`src/rtl/booth_mac_seq.sv`:
```
// Iterative radix-2 Booth signed multiplier with a saturating accumulator.
// One Booth step is retired per clock; start/ready/done handshake.
module booth_mac_seq #(
    parameter int WIDTH     = 8,
    parameter int ACC_GUARD = 8,
    localparam int ACC_WIDTH = 2*WIDTH + ACC_GUARD
) (
    input  logic                 clk,
    input  logic                 rst,
    input  logic                 start,
    input  logic                 acc_en,
    input  logic                 acc_clr,
    input  logic [WIDTH-1:0]     w2mul,
    input  logic [WIDTH-1:0]     x2mul,
    output logic                 ready,
    output logic                 done,
    output logic [2*WIDTH-1:0]   mul2acc,
    output logic [ACC_WIDTH-1:0] acc_out,
    output logic                 ovf
);

    localparam int CNT_W = $clog2(WIDTH);

    typedef enum logic [1:0] {IDLE, CALC, FIN} state_t;

    state_t               state_reg, state_next;
    logic                 load, step, fin;

    logic [WIDTH-1:0]     m_reg;
    logic [WIDTH:0]       a_reg;
    logic [WIDTH-1:0]     q_reg;
    logic                 qm1_reg;
    logic [CNT_W-1:0]     cnt_reg;
    logic                 acc_en_reg, acc_clr_reg;
    logic [2*WIDTH-1:0]   mul2acc_reg;
    logic [ACC_WIDTH-1:0] acc_reg;
    logic                 ovf_reg;
    logic                 done_reg;

    logic [WIDTH:0]       m_ext;
    logic [WIDTH:0]       a_sum;
    logic [2*WIDTH-1:0]   product;
    logic [ACC_WIDTH-1:0] prod_ext;
    logic [ACC_WIDTH:0]   acc_sum;
    logic                 acc_of;
    logic [ACC_WIDTH-1:0] acc_sat;

    always_ff @(posedge clk or negedge rst) begin
        if (!rst) state_reg <= IDLE;
        else      state_reg <= state_next;
    end

    always_comb begin
        state_next = state_reg;
        load       = 1'b0;
        step       = 1'b0;
        fin        = 1'b0;
        case (state_reg)
            IDLE: if (start) begin
                load       = 1'b1;
                state_next = CALC;
            end
            CALC: begin
                step = 1'b1;
                if (cnt_reg == CNT_W'(WIDTH-1)) state_next = FIN;
            end
            FIN: begin
                fin        = 1'b1;
                state_next = IDLE;
            end
            default: state_next = IDLE;
        endcase
    end

    // A carries one extra bit so that subtracting -2^(W-1) cannot wrap.
    assign m_ext = {m_reg[WIDTH-1], m_reg};

    always_comb begin
        a_sum = a_reg;
        case ({q_reg[0], qm1_reg})
            2'b01:   a_sum = a_reg + m_ext;
            2'b10:   a_sum = a_reg - m_ext;
            default: a_sum = a_reg;
        endcase
    end

    assign product  = {a_reg[WIDTH-1:0], q_reg};
    assign prod_ext = ACC_WIDTH'($signed(product));
    assign acc_sum  = {acc_reg[ACC_WIDTH-1], acc_reg} + {prod_ext[ACC_WIDTH-1], prod_ext};
    assign acc_of   = acc_sum[ACC_WIDTH] ^ acc_sum[ACC_WIDTH-1];
    // On overflow the extra top bit holds the true sign: clamp toward it.
    assign acc_sat  = acc_of ? {acc_sum[ACC_WIDTH], {(ACC_WIDTH-1){~acc_sum[ACC_WIDTH]}}}
                             : acc_sum[ACC_WIDTH-1:0];

    always_ff @(posedge clk or negedge rst) begin
        if (!rst) begin
            m_reg       <= '0;
            a_reg       <= '0;
            q_reg       <= '0;
            qm1_reg     <= 1'b0;
            cnt_reg     <= '0;
            acc_en_reg  <= 1'b0;
            acc_clr_reg <= 1'b0;
            mul2acc_reg <= '0;
            acc_reg     <= '0;
            ovf_reg     <= 1'b0;
            done_reg    <= 1'b0;
        end else begin
            done_reg <= 1'b0;
            if (load) begin
                m_reg       <= w2mul;
                q_reg       <= x2mul;
                qm1_reg     <= 1'b0;
                a_reg       <= '0;
                cnt_reg     <= '0;
                acc_en_reg  <= acc_en;
                acc_clr_reg <= acc_clr;
            end
            if (step) begin
                a_reg   <= {a_sum[WIDTH], a_sum[WIDTH:1]};
                q_reg   <= {a_sum[0], q_reg[WIDTH-1:1]};
                qm1_reg <= q_reg[0];
                cnt_reg <= cnt_reg + CNT_W'(1);
            end
            if (fin) begin
                mul2acc_reg <= product;
                done_reg    <= 1'b1;
                if (acc_clr_reg) begin
                    acc_reg <= prod_ext;
                    ovf_reg <= 1'b0;
                end else if (acc_en_reg) begin
                    acc_reg <= acc_sat;
                    if (acc_of) ovf_reg <= 1'b1;
                end
            end
        end
    end

    assign ready   = (state_reg == IDLE);
    assign done    = done_reg;
    assign mul2acc = mul2acc_reg;
    assign acc_out = acc_reg;
    assign ovf     = ovf_reg;

endmodule

```
`config.mk`:
```
export PLATFORM = ihp-sg13g2
export DESIGN_NAME = booth_mac_seq
export DESIGN_NICKNAME = d
export VERILOG_FILES = /design/src/rtl/booth_mac_seq.sv
export SDC_FILE = /design/constraint.sdc
export NUM_CORES = 1
export LEC_CHECK = 0
export BUFFER_PORTS_ARGS = -buffer_cell sg13g2_buf_2
export CAP_MARGIN = 15
export CELL_PAD_IN_SITES_DETAIL_PLACEMENT = 2
export CELL_PAD_IN_SITES_GLOBAL_PLACEMENT = 2
export CORE_MARGIN = 20
export CORE_UTILIZATION = 35
export DETAILED_ROUTE_END_ITERATION = 10
export PLACE_DENSITY = 0.78
export SKIP_LAST_GASP = 1
export SYNTH_ARGS = -nofsm -noshare
export SYNTH_HDL_FRONTEND = slang
export SYNTH_SLANG_ARGS = --single-unit
```
`constraint.sdc`:
```
create_clock -name clk -period 1.82 [get_ports clk]
set_input_delay 0.091 -clock clk [delete_from_list [all_inputs] [get_ports clk]]
set_output_delay 0.091 -clock clk [all_outputs]
set_load 0.05 [all_outputs]
```
# ---- After elaboration in Yosys (flattened, before gate mapping)
# Index checks and enable logic that the tools add are counted.
dict set report totals {
  wordCells 55
  register_bits 75
  output_inout_bits 43
}
dict set report op_classes {
  n_mux 23
  eq_ne 7
  reduce_logical 7
  add_sub_neg 4
  bitwise_logic 2
}
# op count
set ops {}
lappend ops {{two-way mux 24 bit} 3}
lappend ops {{adder 24 x 16 -> 25 bit} 1}
lappend ops {{two-way mux 9 bit} 2}
lappend ops {{one-hot mux 9 bit (2 select lines)} 1}
lappend ops {{two-way mux 8 bit} 2}
lappend ops {{two-way mux 1 bit} 10}
lappend ops {{adder 9 bit} 1}
lappend ops {{subtractor 9 bit} 1}
lappend ops {{two-way mux 3 bit} 2}
lappend ops {{nonzero test 2 bit} 3}
lappend ops {{== test 2 x 1 -> 1 bit, second input constant} 2}
lappend ops {{== test 2 bit, second input constant} 2}
lappend ops {{two-way mux 2 bit} 2}
lappend ops {{inequality test 2 bit, second input constant} 2}
lappend ops {{one-hot mux 2 bit (2 select lines)} 1}
lappend ops {{AND reduction 2 bit} 2}
lappend ops {{adder 3 x 1 -> 3 bit, second input constant} 1}
lappend ops {{== test 3 bit, second input constant} 1}
lappend ops {{AND reduction 3 bit} 1}
lappend ops {{zero test 2 bit} 1}
lappend ops {{inverter 1 bit} 1}
lappend ops {{bitwise XOR 1 bit} 1}

# ---- Depth between registers and ports, before layout
# Gate-level depths: netlist (run 1).
dict set report depth {
  depth_word 5
  mapped_depth 13
}

# ---- Least setup slack after synthesis (run 1)
# No wires, ideal clock.
dict set report synth_timing {
  kind {flip-flop to flip-flop}
  startpoint {reg acc_reg[3], in the netlist acc_out[3]}
  endpoint {reg acc_reg[20], in the netlist acc_out[20]}
  path_buffers 4
  setup_time_ps 121
  arrival_time_ps 1664
  period_less_slack_ps 1785
  setup_slack_ps 35
  stages_incl_launch_ff 14
  t_required_ps 1699
  path_cell_list {dfrbpq_1 -> buf_4 -> a22oi_1 -> nor3_1 -> a21o_2 -> a21oi_2 -> a221oi_1 -> buf_4 -> o21ai_1 -> buf_4 -> buf_8 -> and3_1 -> or4_1 -> nand4_1}
}
dict set report synth_between {
  elab_chain_len 5
  elab_cells_between_ends 6
}
# element line
set synth_rtl {}
lappend synth_rtl {{start: declaration} 36} ;# logic [ACC_WIDTH-1:0] acc_reg;
lappend synth_rtl {{start signal: assignment} 129} ;# acc_reg <= prod_ext;
lappend synth_rtl {{start signal: assignment} 132} ;# acc_reg <= acc_sat;
lappend synth_rtl {{adder 24 x 16 -> 25 bit (*)} 89} ;# assign acc_sum = {acc_reg[ACC_WIDTH-1], acc_reg} + {prod_ext[ACC_WIDTH-1], prod_ext};
lappend synth_rtl {{bitwise XOR 1 bit or inverter 1 bit (tied branches)} {90, 92}}
lappend synth_rtl {{two-way mux 24 bit (*)} 92} ;# assign acc_sat = acc_of ? {acc_sum[ACC_WIDTH], {(ACC_WIDTH-1){~acc_sum[ACC_WIDTH]}}}
lappend synth_rtl {{two-way mux 24 bit (*)} 131} ;# end else if (acc_en_reg) begin
lappend synth_rtl {{two-way mux 24 bit (*)} 128} ;# if (acc_clr_reg) begin
# Every way passes the cells marked *; elsewhere a longest branch is shown, timed or not. The select of a mux whose other input is x is not followed.
# A chain may end at the register's enable or synchronous reset.

# ---- Worst setup path after layout (run 1)
dict set report layout_timing {
  startpoint {reg acc_reg[18], in the netlist acc_out[18]}
  endpoint {reg acc_reg[6], in the netlist acc_out[6]}
}
# The elaborated chain is that of the path after synthesis.

==> results.md, run 1 <==
* Clk buf depth at 2
* Share of layout cells above drive strength 1 at 19.7%
* Worst Hold Class: primary input to flop
* Gate Count Post-Synth at 725
* DR pass1 iterations at 5
* Largest net degree at the start of global routing at 17
* Worst vdd ir at 13.8 mV
* Final ANT Viol Nets at 0
* Critical path buffer and inverter count at 2
* Post-route non-filler standard cell count at 928
* First-pass GRT wire length at 45700 µm
* Num rows at 44
* Max stage delay on crit path at 230 ps
* Final setup fails at 14
* Clock tree sinks at 74
* Commonest cells after routing, fill and taps aside: buf_1, buf_2, o21ai_1
* Initial drt markers at 405
* Post-synthesis sequential area ratio at 34.8%
* Power Total at 13.0 mW
* CP Class: flop to flop
* Area growth syn-to-layout at 20.9%
* Dpl hpwl at 22900 µm
* Max Cap Viol at 0
* Tap Count at 0
* Initial antenna violation count at 0
* Io pins at 64
* CP cell instances: nor2_2, nand3_1, a221oi_1, buf_2, nand2_2, a21o_2, and3_2, buf_8, o21ai_1, a22oi_1, o21ai_1
* Max Clock Freq at 517 MHz
* Delay-heaviest family, CP: compound AO/OA/AOI/OAI gates
* Grt total ovfl at 0
* Max Slew Vio Count at 0
* Root buf cell: buf_8
* Die Area at 45100 µm²
* Fin crit period at 1940 ps
* Mapped Avg Cell Area at 14.4 µm²
* CP Data Arrival Time at 2070 ps
* Leading cell type in the layout, fill and taps excluded: buf_1
* Failing checks: max-fanout violations, negative setup slack
* Unique masters post-synth at 37
* Final WL at 32800 µm
* # H-tree levels at 4
* Core area at 28600 µm²
* Layout Nets at 945
* Post-Place Cells at 838
* Mapped Area at 10400 µm²
* Number of flip-flops in the largest register at 24
* CTS tree: done
* Clk slew on worst S/H paths at 30 ps
* IO Port Bufs at 63
* Ys Warns at 1
* Critical path's slowest cell: dfrbpq_1
* CTS Buf Count at 17
* Max-slew headroom at 86.0%
* RSZ-0062 raised after global routing: yes
* Startpoint types: flop
* Placer Congestion at 0.503
* DR vias at 6363
* Most used cell, CP: o21ai_1
* Data required, critical path at 1950 ps
* Final worst-path cycle share at 106%
* Drt drc at 0
* Final WS setup at -116 ps
* Status: finished, violations left
* # diodes at 0
* Syn nets at 746
* Worst Clk Skew at 17.9 ps
* Via/cell ratio at 6.86
* Critical path capture point type: flop
* Leak at 1060 nW
* DIE HEIGHT at 212 µm
* Max-fanout violation count at 1
* Die width at 212 µm
* Max Fanout on Critical Path at 8
* Vias in the first global route at 6206
* Drt wl/cell at 35.3 µm
* Final Hold Fails at 0
* PD cells at 1040 nW/µm²
* Tightest Pin Transition at 350 ps
* Final Util at 44.0%
* Initial core utilization at 36.4%
* Total track usage at 8.84%
* #FFs+latches synth at 74
* Pre-CTS WS at -60.6 ps
* Clock insertion delay at the later pin of the skew report at 310 ps
-- final cells by class --
cell class              instances  area (µm²)
fillers                      1922       16000
multi-input cells             554        5780
flip-flops and latches         74        3660
repair buffers                252        2220
clock buffers                  17         749
inverters                      25         140
clock inverters                 6        32.7
-- metrics by stage --
stage	hold slack, ps	TNS [ps]	instance area [µm²]
3_5_place_dp	276	-248	10900
4_1_cts	16.6	0	12000
3_3_place_gp	252	0	10900
2_1_floorplan	187	0	10400
5_1_grt	16.3	-3900	12600
6_report	32.8	-744	12600
-- cell usage after synthesis --
library cell	count	area (µm²)
dfrbpq_1	74	3630
or3_1	7	88.9
buf_4	17	247
and2_1	24	218
and4_1	6	87.1
buf_1	25	181
nand3b_1	7	88.9
nor4_1	3	32.7
xor2_1	13	189
nand2b_1	11	99.8
nor2_2	3	32.7
mux2_1	20	363
a21oi_2	4	58.1
xnor2_1	20	290
a21o_1	25	318
nor2b_2	2	25.4
nand4_1	17	185
inv_1	24	131
and3_1	11	140
nand2_1	75	544
or2_2	2	21.8
nor3_1	17	154
nor2_1	49	356
a221oi_1	21	305
buf_2	11	99.8
nor2b_1	7	63.5
a21oi_1	44	399
buf_8	19	448
o21ai_1	88	798
nand3_1	24	218
a21o_2	2	29.0
nand2_2	3	32.7
inv_2	1	7.26
or2_1	19	172
nor3_2	1	16.3
or4_1	8	116
a22oi_1	21	228
-- tightest hold or removal path, stage by stage --
cell and delay, ps:
buf_2 60, a21oi_1 80, o21ai_1 70
-- logic make-up (layout without fill, tap and decap cells) --
kind of cell | Yosys count | in the layout | share of synthesized area, %
AOI/OAI and AO/OA | 205 | 205 | 20.5
xor gates and xnor gates | 33 | 33 | 4.60
buffers and inverters | 97 | 300 | 10.7
DFF | 74 | 74 | 34.8
muxes | 20 | 20 | 3.49
and+or+nand+nor | 296 | 296 | 25.9
-- per-layer routing --
layer,share of wire (%),track usage [%],routed length (µm),vias up
Metal1,-,-,-,3013
Metal3,40,13.1,13100,212
Metal4,3.9,0.0787,1280,4
Metal5,0.037,0,12,-
Metal2,56,23.4,18300,3134
-- timing repair --
item | in CTS | in global routing
setup buffers | 12 | 46
hold buffers | 10 | 0
setup endpoints to repair | 23 | 30
gates resized for setup | 9 | 66
endpoints found under the hold margin | 10 | 0
pin swaps | 13 | 52
-- path summary, 6_finish.rpt --
kind	startpoint	to	slack [ps]	cells past startpoint
worst max-delay path	acc_out[18]$_DFFE_PN0P_	acc_out[6]$_DFFE_PN0P_	-120	11
worst min-delay path	x2mul[0]	q_reg[0]$_DFFE_PN0P_	30	3
worst max register to register	acc_out[18]$_DFFE_PN0P_	acc_out[6]$_DFFE_PN0P_	-120	11
worst min register to register	mul2acc[7]$_DFFE_PN0P_	mul2acc[7]$_DFFE_PN0P_	290	2
max in group asynchronous	rst	acc_out[11]$_DFFE_PN0P_	1170	3
min in group asynchronous	rst	a_reg[6]$_DFFE_PN0P_	50	1
-- where the power goes --
part / total, mW / switching (mW) / internal (mW)
combinational: 7.36 / 4.47 / 2.89
sequential: 3.74 / 0.531 / 3.21
clock: 1.95 / 0.619 / 1.33
(Power assumes the default switching activity.)
==> inputs of run 2 (changes only) <==
--- a/config.mk
+++ b/config.mk
@@ -6,13 +6,13 @@
 export NUM_CORES = 1
 export LEC_CHECK = 0
 export BUFFER_PORTS_ARGS = -buffer_cell sg13g2_buf_2
-export CAP_MARGIN = 15
+export CAP_MARGIN = 25
 export CELL_PAD_IN_SITES_DETAIL_PLACEMENT = 2
 export CELL_PAD_IN_SITES_GLOBAL_PLACEMENT = 2
 export CORE_MARGIN = 20
-export CORE_UTILIZATION = 35
+export CORE_UTILIZATION = 39
 export DETAILED_ROUTE_END_ITERATION = 10
-export PLACE_DENSITY = 0.78
+export PLACE_DENSITY = 0.85
 export SKIP_LAST_GASP = 1
 export SYNTH_ARGS = -nofsm -noshare
 export SYNTH_HDL_FRONTEND = slang
==> run 2 against run 1 <==
Effect of this change: the flow still finishes with violations (max-fanout violations, negative setup slack); clock power barely moved; sequential power is 2% higher; utilization grew 4.6 points; combinational power increased by 4.2%; critical path depth increased by 2; clock skew down 4.5 ps; final cell count up 0.65%; global-route usage increased by 1.3 points; die area is 8.4% lower; register-to-register slack worse by 130 ps; largest cell class unchanged; largest power group unchanged.
==> results.md, run 2 (synthesized netlist as in run 1, its figures left out) <==
* Status: finished, violations left
* Failing checks: max-fanout violations, negative setup slack
* Leak at 898 nW
* CTS Buf Count at 17
* Final Hold Fails at 0
* Area growth syn-to-layout at 21.0%
* Final ANT Viol Nets at 0
* Core area at 25900 µm²
* CP Data Arrival Time at 2210 ps
* Clk slew on worst S/H paths at 30 ps
* Metal2 Wirelength at 20200 µm
* Register-to-Register Path Depth at 13
* Die Area at 41400 µm²
* Via/cell ratio at 7.26
* DIE HEIGHT at 203 µm
* Dpl hpwl at 23200 µm
* Worst vdd ir at 26.8 mV
* Critical R2R Capture: acc_out[11]$_DFFE_PN0P_
* Max Slew Vio Count at 0
* Data required, critical path at 1970 ps
* Hold_sp: x2mul[0]
* Number of flip-flops in the largest register at 24
* # H-tree levels at 4
* Tap Count at 0
* Hold endpoint: q_reg[0]$_DFFE_PN0P_
* Io pins at 64
* Max Cap Viol at 0
* Die width at 203 µm
* Root buf cell: buf_8
* Leading cell type in the layout, fill and taps excluded: buf_1
* Pre-CTS WS at -162 ps
* Hold Path Stages at 3
* Metal3 Wirelength at 14000 µm
* Initial drt markers at 583
* CTS tree: done
* Critical path capture point type: flop
* Num rows at 42
* Reg2reg setup slack at -240 ps
* Clock insertion delay at the later pin of the skew report at 310 ps
* RSZ-0062 raised after global routing: yes
* Max Clock Freq at 485 MHz
* Max Fanout on Critical Path at 5
* Worst Setup SP: q_reg[5]$_DFFE_PN0P_
* Vias in the first global route at 6390
* Routed Metal4 length at 2580 µm
* Drt drc at 0
* Final WL at 36800 µm
* Share of layout cells above drive strength 1 at 18.8%
* Fin crit period at 2060 ps
* Initial core utilization at 40.2%
* Final worst-path cycle share at 113%
* Commonest cells after routing, fill and taps aside: buf_1, o21ai_1, buf_2
* # diodes at 0
* Initial antenna violation count at 0
* Final WS setup at -242 ps
* Clock tree sinks at 74
* DR vias at 6785
* Power Total at 13.4 mW
* Final setup fails at 28
* CP Class: flop to flop
* Worst Clk Skew at 13.3 ps
* PD cells at 1060 nW/µm²
* Grt total ovfl at 0
* Largest net degree at the start of global routing at 17
* Clk buf depth at 2
* Placer Congestion at 0.497
* Drt wl/cell at 39.4 µm
* Max-fanout violation count at 1
* Max-slew headroom at 78.8%
* Startpoint types: flop
* Worst Hold Class: primary input to flop
* First-pass GRT wire length at 48200 µm
* IO Port Bufs at 63
* Tightest Pin Transition at 531 ps
* FF-to-FF Start: q_reg[5]$_DFFE_PN0P_
* Layout Nets at 951
* DR pass1 iterations at 4
* Total track usage at 10.1%
==> run 2: cell types whose count changed in the layout (fill, tap and decap cells not counted), moves of 3 or more <==
cell	before	now
buf_2	94	88
nor2_2	9	12
buf_4	5	2
a21oi_1	39	36
buf_1	137	152
nor2_1	43	40
a21oi_2	9	12
==> run 2: how the worst max path moves through the flow <==
stage | slack [ps] | cells after the start | to
finish | -240 | 13 | acc_out[11]$_DFFE_PN0P_
global route | -260 | 11 | acc_out[5]$_DFFE_PN0P_
CTS | -10 | 11 | a_reg[4]$_DFFE_PN0P_
detailed placement | -160 | 11 | a_reg[4]$_DFFE_PN0P_
global placement | 6 | 10 | acc_out[5]$_DFFE_PN0P_
floorplan | 40 | 13 | acc_out[20]$_DFFE_PN0P_
==> run 2: critical path: stages (launching register included) <==
cell      delay [ps]
dfrbpq_1         220
a21o_1           150
a221oi_1         190
buf_1            120
buf_1             90
buf_1            100
nand3b_1         180
a21o_1           180
nand4_1           60
buf_2            100
buf_1            100
xnor2_1          150
o21ai_1          100
a221oi_1         170
==> run 2: power breakdown <==
part           total, mW  switching (mW)  internal (mW)
sequential          3.80           0.598           3.21
combinational       7.67            4.78           2.89
clock               1.93           0.608           1.33
total               13.4            5.98           7.42
==> run 2: metal layers <==
layer | up-vias | share of wire [%] | track usage, %
Metal5 | - | 0.21 | 0
Metal4 | 4 | 7.0 | 0.372
Metal3 | 371 | 38 | 14.5
Metal2 | 3387 | 55 | 27.3
Metal1 | 3023 | - | -
==> run 2: timing repair <==
action	CTS	global route
hold buffers	10	0
gates resized for setup	6	63
setup buffers	17	48
pin swaps	11	50
hold endpoints to repair	10	0
setup endpoints to repair	18	30
==> run 2: final cells by class <==
| cell class | instances | area, µm² |
|---|---|---|
| fillers | 1703 | 13300 |
| multi-input cells | 554 | 5780 |
| clock inverters | 6 | 32.7 |
| clock buffers | 17 | 749 |
| flip-flops and latches | 74 | 3660 |
| inverters | 25 | 138 |
| repair buffers | 258 | 2240 |
==> run 2: stage by stage <==
step	hold WS (ps)	TNS [ps]	cell area (µm²)	cells	utilization (%)
after floorplan	187	0	10400	725	-
after global placement	255	0	10900	838	42.2
after detailed placement	259	-550	10900	838	42.2
after CTS	9.39	-11.3	12000	888	46.4
after global routing	2.77	-5340	12600	934	48.6
final	24.8	-2880	12600	934	48.6
==> inputs of run 3 (changes only) <==
--- a/config.mk
+++ b/config.mk
@@ -13,6 +13,7 @@
 export CORE_UTILIZATION = 39
 export DETAILED_ROUTE_END_ITERATION = 10
 export PLACE_DENSITY = 0.85
+export RECOVER_POWER = 50
 export SKIP_LAST_GASP = 1
 export SYNTH_ARGS = -nofsm -noshare
 export SYNTH_HDL_FRONTEND = slang
==> run 3 against run 2 <==
Effect of this change: the flow still finishes with violations (max-fanout violations, negative setup slack); first-iteration DRC count fell by 0.17%; via count is essentially flat; wire length is 0.20% lower; combinational power hardly changed; die area stayed put; utilization fell by 0.056 points; sequential power is essentially flat; sequential cell count is the same; cell area decreased by 0.12%; largest cell class unchanged.
==> results.md, run 3 (synthesized netlist as in run 1, its figures left out) <==
* Routed Metal4 length at 2770 µm
* Fin Setup TNS at -2840 ps
* Worst-case hold slack at 24.6 ps
* Dpl hpwl at 23200 µm
* Worst Clk Skew at 13.1 ps
* Post-route non-filler standard cell count at 934
* Number of flip-flops in the largest register at 24
* Layout Nets at 951
* Worst vdd ir at 26.8 mV
* Fill cells at 1709
* Critical path capture point type: flop
* Via/cell ratio at 7.27
* Max-slew headroom at 80.3%
* Max Slew Vio Count at 0
* Power Total at 13.4 mW
* Final Hold Fails at 0
* Drt drc at 0
* Max Cap Viol at 0
* Fin crit period at 2040 ps
* Root buf cell: buf_8
* Worst Hold Class: primary input to flop
* Final WS setup at -221 ps
* Leading cell type in the layout, fill and taps excluded: buf_1
* First-pass GRT wire length at 48200 µm
* Share of layout cells above drive strength 1 at 18.0%
* Clk buf depth at 2
* Grt total ovfl at 0
* Metal3 Wirelength at 14000 µm
* Tightest Pin Transition at 493 ps
* IO Port Bufs at 63
* Drt wl/cell at 39.4 µm
* Data required, critical path at 1970 ps
* PD cells at 1060 nW/µm²
* Multi-input logic area at 5780 µm²
* Failing checks: max-fanout violations, negative setup slack
* Max-fanout violation count at 1
* DR pass1 iterations at 4
* Metal2 Wirelength at 19900 µm
* Placed cell area at 10900 µm²
* Num rows at 42
* Clk slew on worst S/H paths at 30 ps
* Vias in the first global route at 6390
* Commonest cells after routing, fill and taps aside: buf_1, o21ai_1, buf_2
* Register Area at 3660 µm²
* Status: finished, violations left
* Final worst-path cycle share at 112%
* Io pins at 64
* Max Clock Freq at 490 MHz
* Initial antenna violation count at 0
* DR vias at 6791
* Core area at 25900 µm²
* CTS tree: done
* Startpoint types: flop
* Clock tree sinks at 74
* Final ANT Viol Nets at 0
* CP Data Arrival Time at 2190 ps
* Area growth syn-to-layout at 20.8%
* Largest net degree at the start of global routing at 17
* Initial core utilization at 40.2%
* # H-tree levels at 4
* Total track usage at 10.1%
* Die width at 203 µm
* CTS Buf Count at 17
* RSZ-0062 raised after global routing: yes
* Max Fanout on Critical Path at 5
* Placer Congestion at 0.497
* CP Class: flop to flop
* Tap Count at 0
* Final Util at 48.5%
* Initial drt markers at 582
* Clock insertion delay at the later pin of the skew report at 310 ps
* Final WL at 36800 µm
* Final instance area at 12600 µm²
* Post-Place Cells at 838
* Final setup fails at 27
* Pre-CTS WS at -162 ps
* Die Area at 41400 µm²
* Leak at 898 nW
* # diodes at 0
* DIE HEIGHT at 203 µm
==> run 3: path summary, 6_finish.rpt <==
check	startpoint	to	slack, ps	depth (start not counted)
worst min register to register	mul2acc[14]$_DFFE_PN0P_	mul2acc[14]$_DFFE_PN0P_	290	2
worst max-delay path	q_reg[5]$_DFFE_PN0P_	acc_out[11]$_DFFE_PN0P_	-220	13
worst max register to register	q_reg[5]$_DFFE_PN0P_	acc_out[11]$_DFFE_PN0P_	-220	13
max in group asynchronous	rst	acc_en_reg$_DFFE_PN0P_	1050	3
worst min-delay path	x2mul[0]	q_reg[0]$_DFFE_PN0P_	20	3
min in group asynchronous	rst	m_reg[3]$_DFFE_PN0P_	130	1
==> run 3: layout make-up <==
type	count	area share, %
inverters	25	1.10
repair buffers	258	17.7
multi-input cells	554	45.9
clock buffers	17	5.96
clock inverters	6	0.260
flip-flops and latches	74	29.1
==> run 3: metal layers <==
metal	share of wire (%)	global-route usage, %
Metal2	54	27.3
Metal3	38	14.5
Metal4	7.5	0.372
Metal5	0.098	0
==> run 3: power breakdown <==
| part | internal (mW) | switching (mW) |
|---|---|---|
| Sequential | 3.21 | 0.593 |
| Clock | 1.33 | 0.608 |
| Combinational | 2.88 | 4.77 |
| Total | 7.41 | 5.97 |
==> run 3: worst max-delay path, stage by stage (launching register included) <==
cell and delay [ps]:
dfrbpq_1 220, a21o_1 150, a221oi_1 200, buf_1 120
buf_1 80, buf_1 100, nand3b_1 170, a21o_1 170
nand4_1 60, buf_2 100, buf_1 100, xnor2_1 150
o21ai_1 100, a221oi_1 170
==> run 3: what timing repair did <==
action	CTS	global route
endpoints found under the setup margin	18	30
gates cloned	0	0
pin swaps	11	50
setup buffers	17	48
hold buffers	10	0
gates resized for setup	6	63
endpoints found under the hold margin	10	0
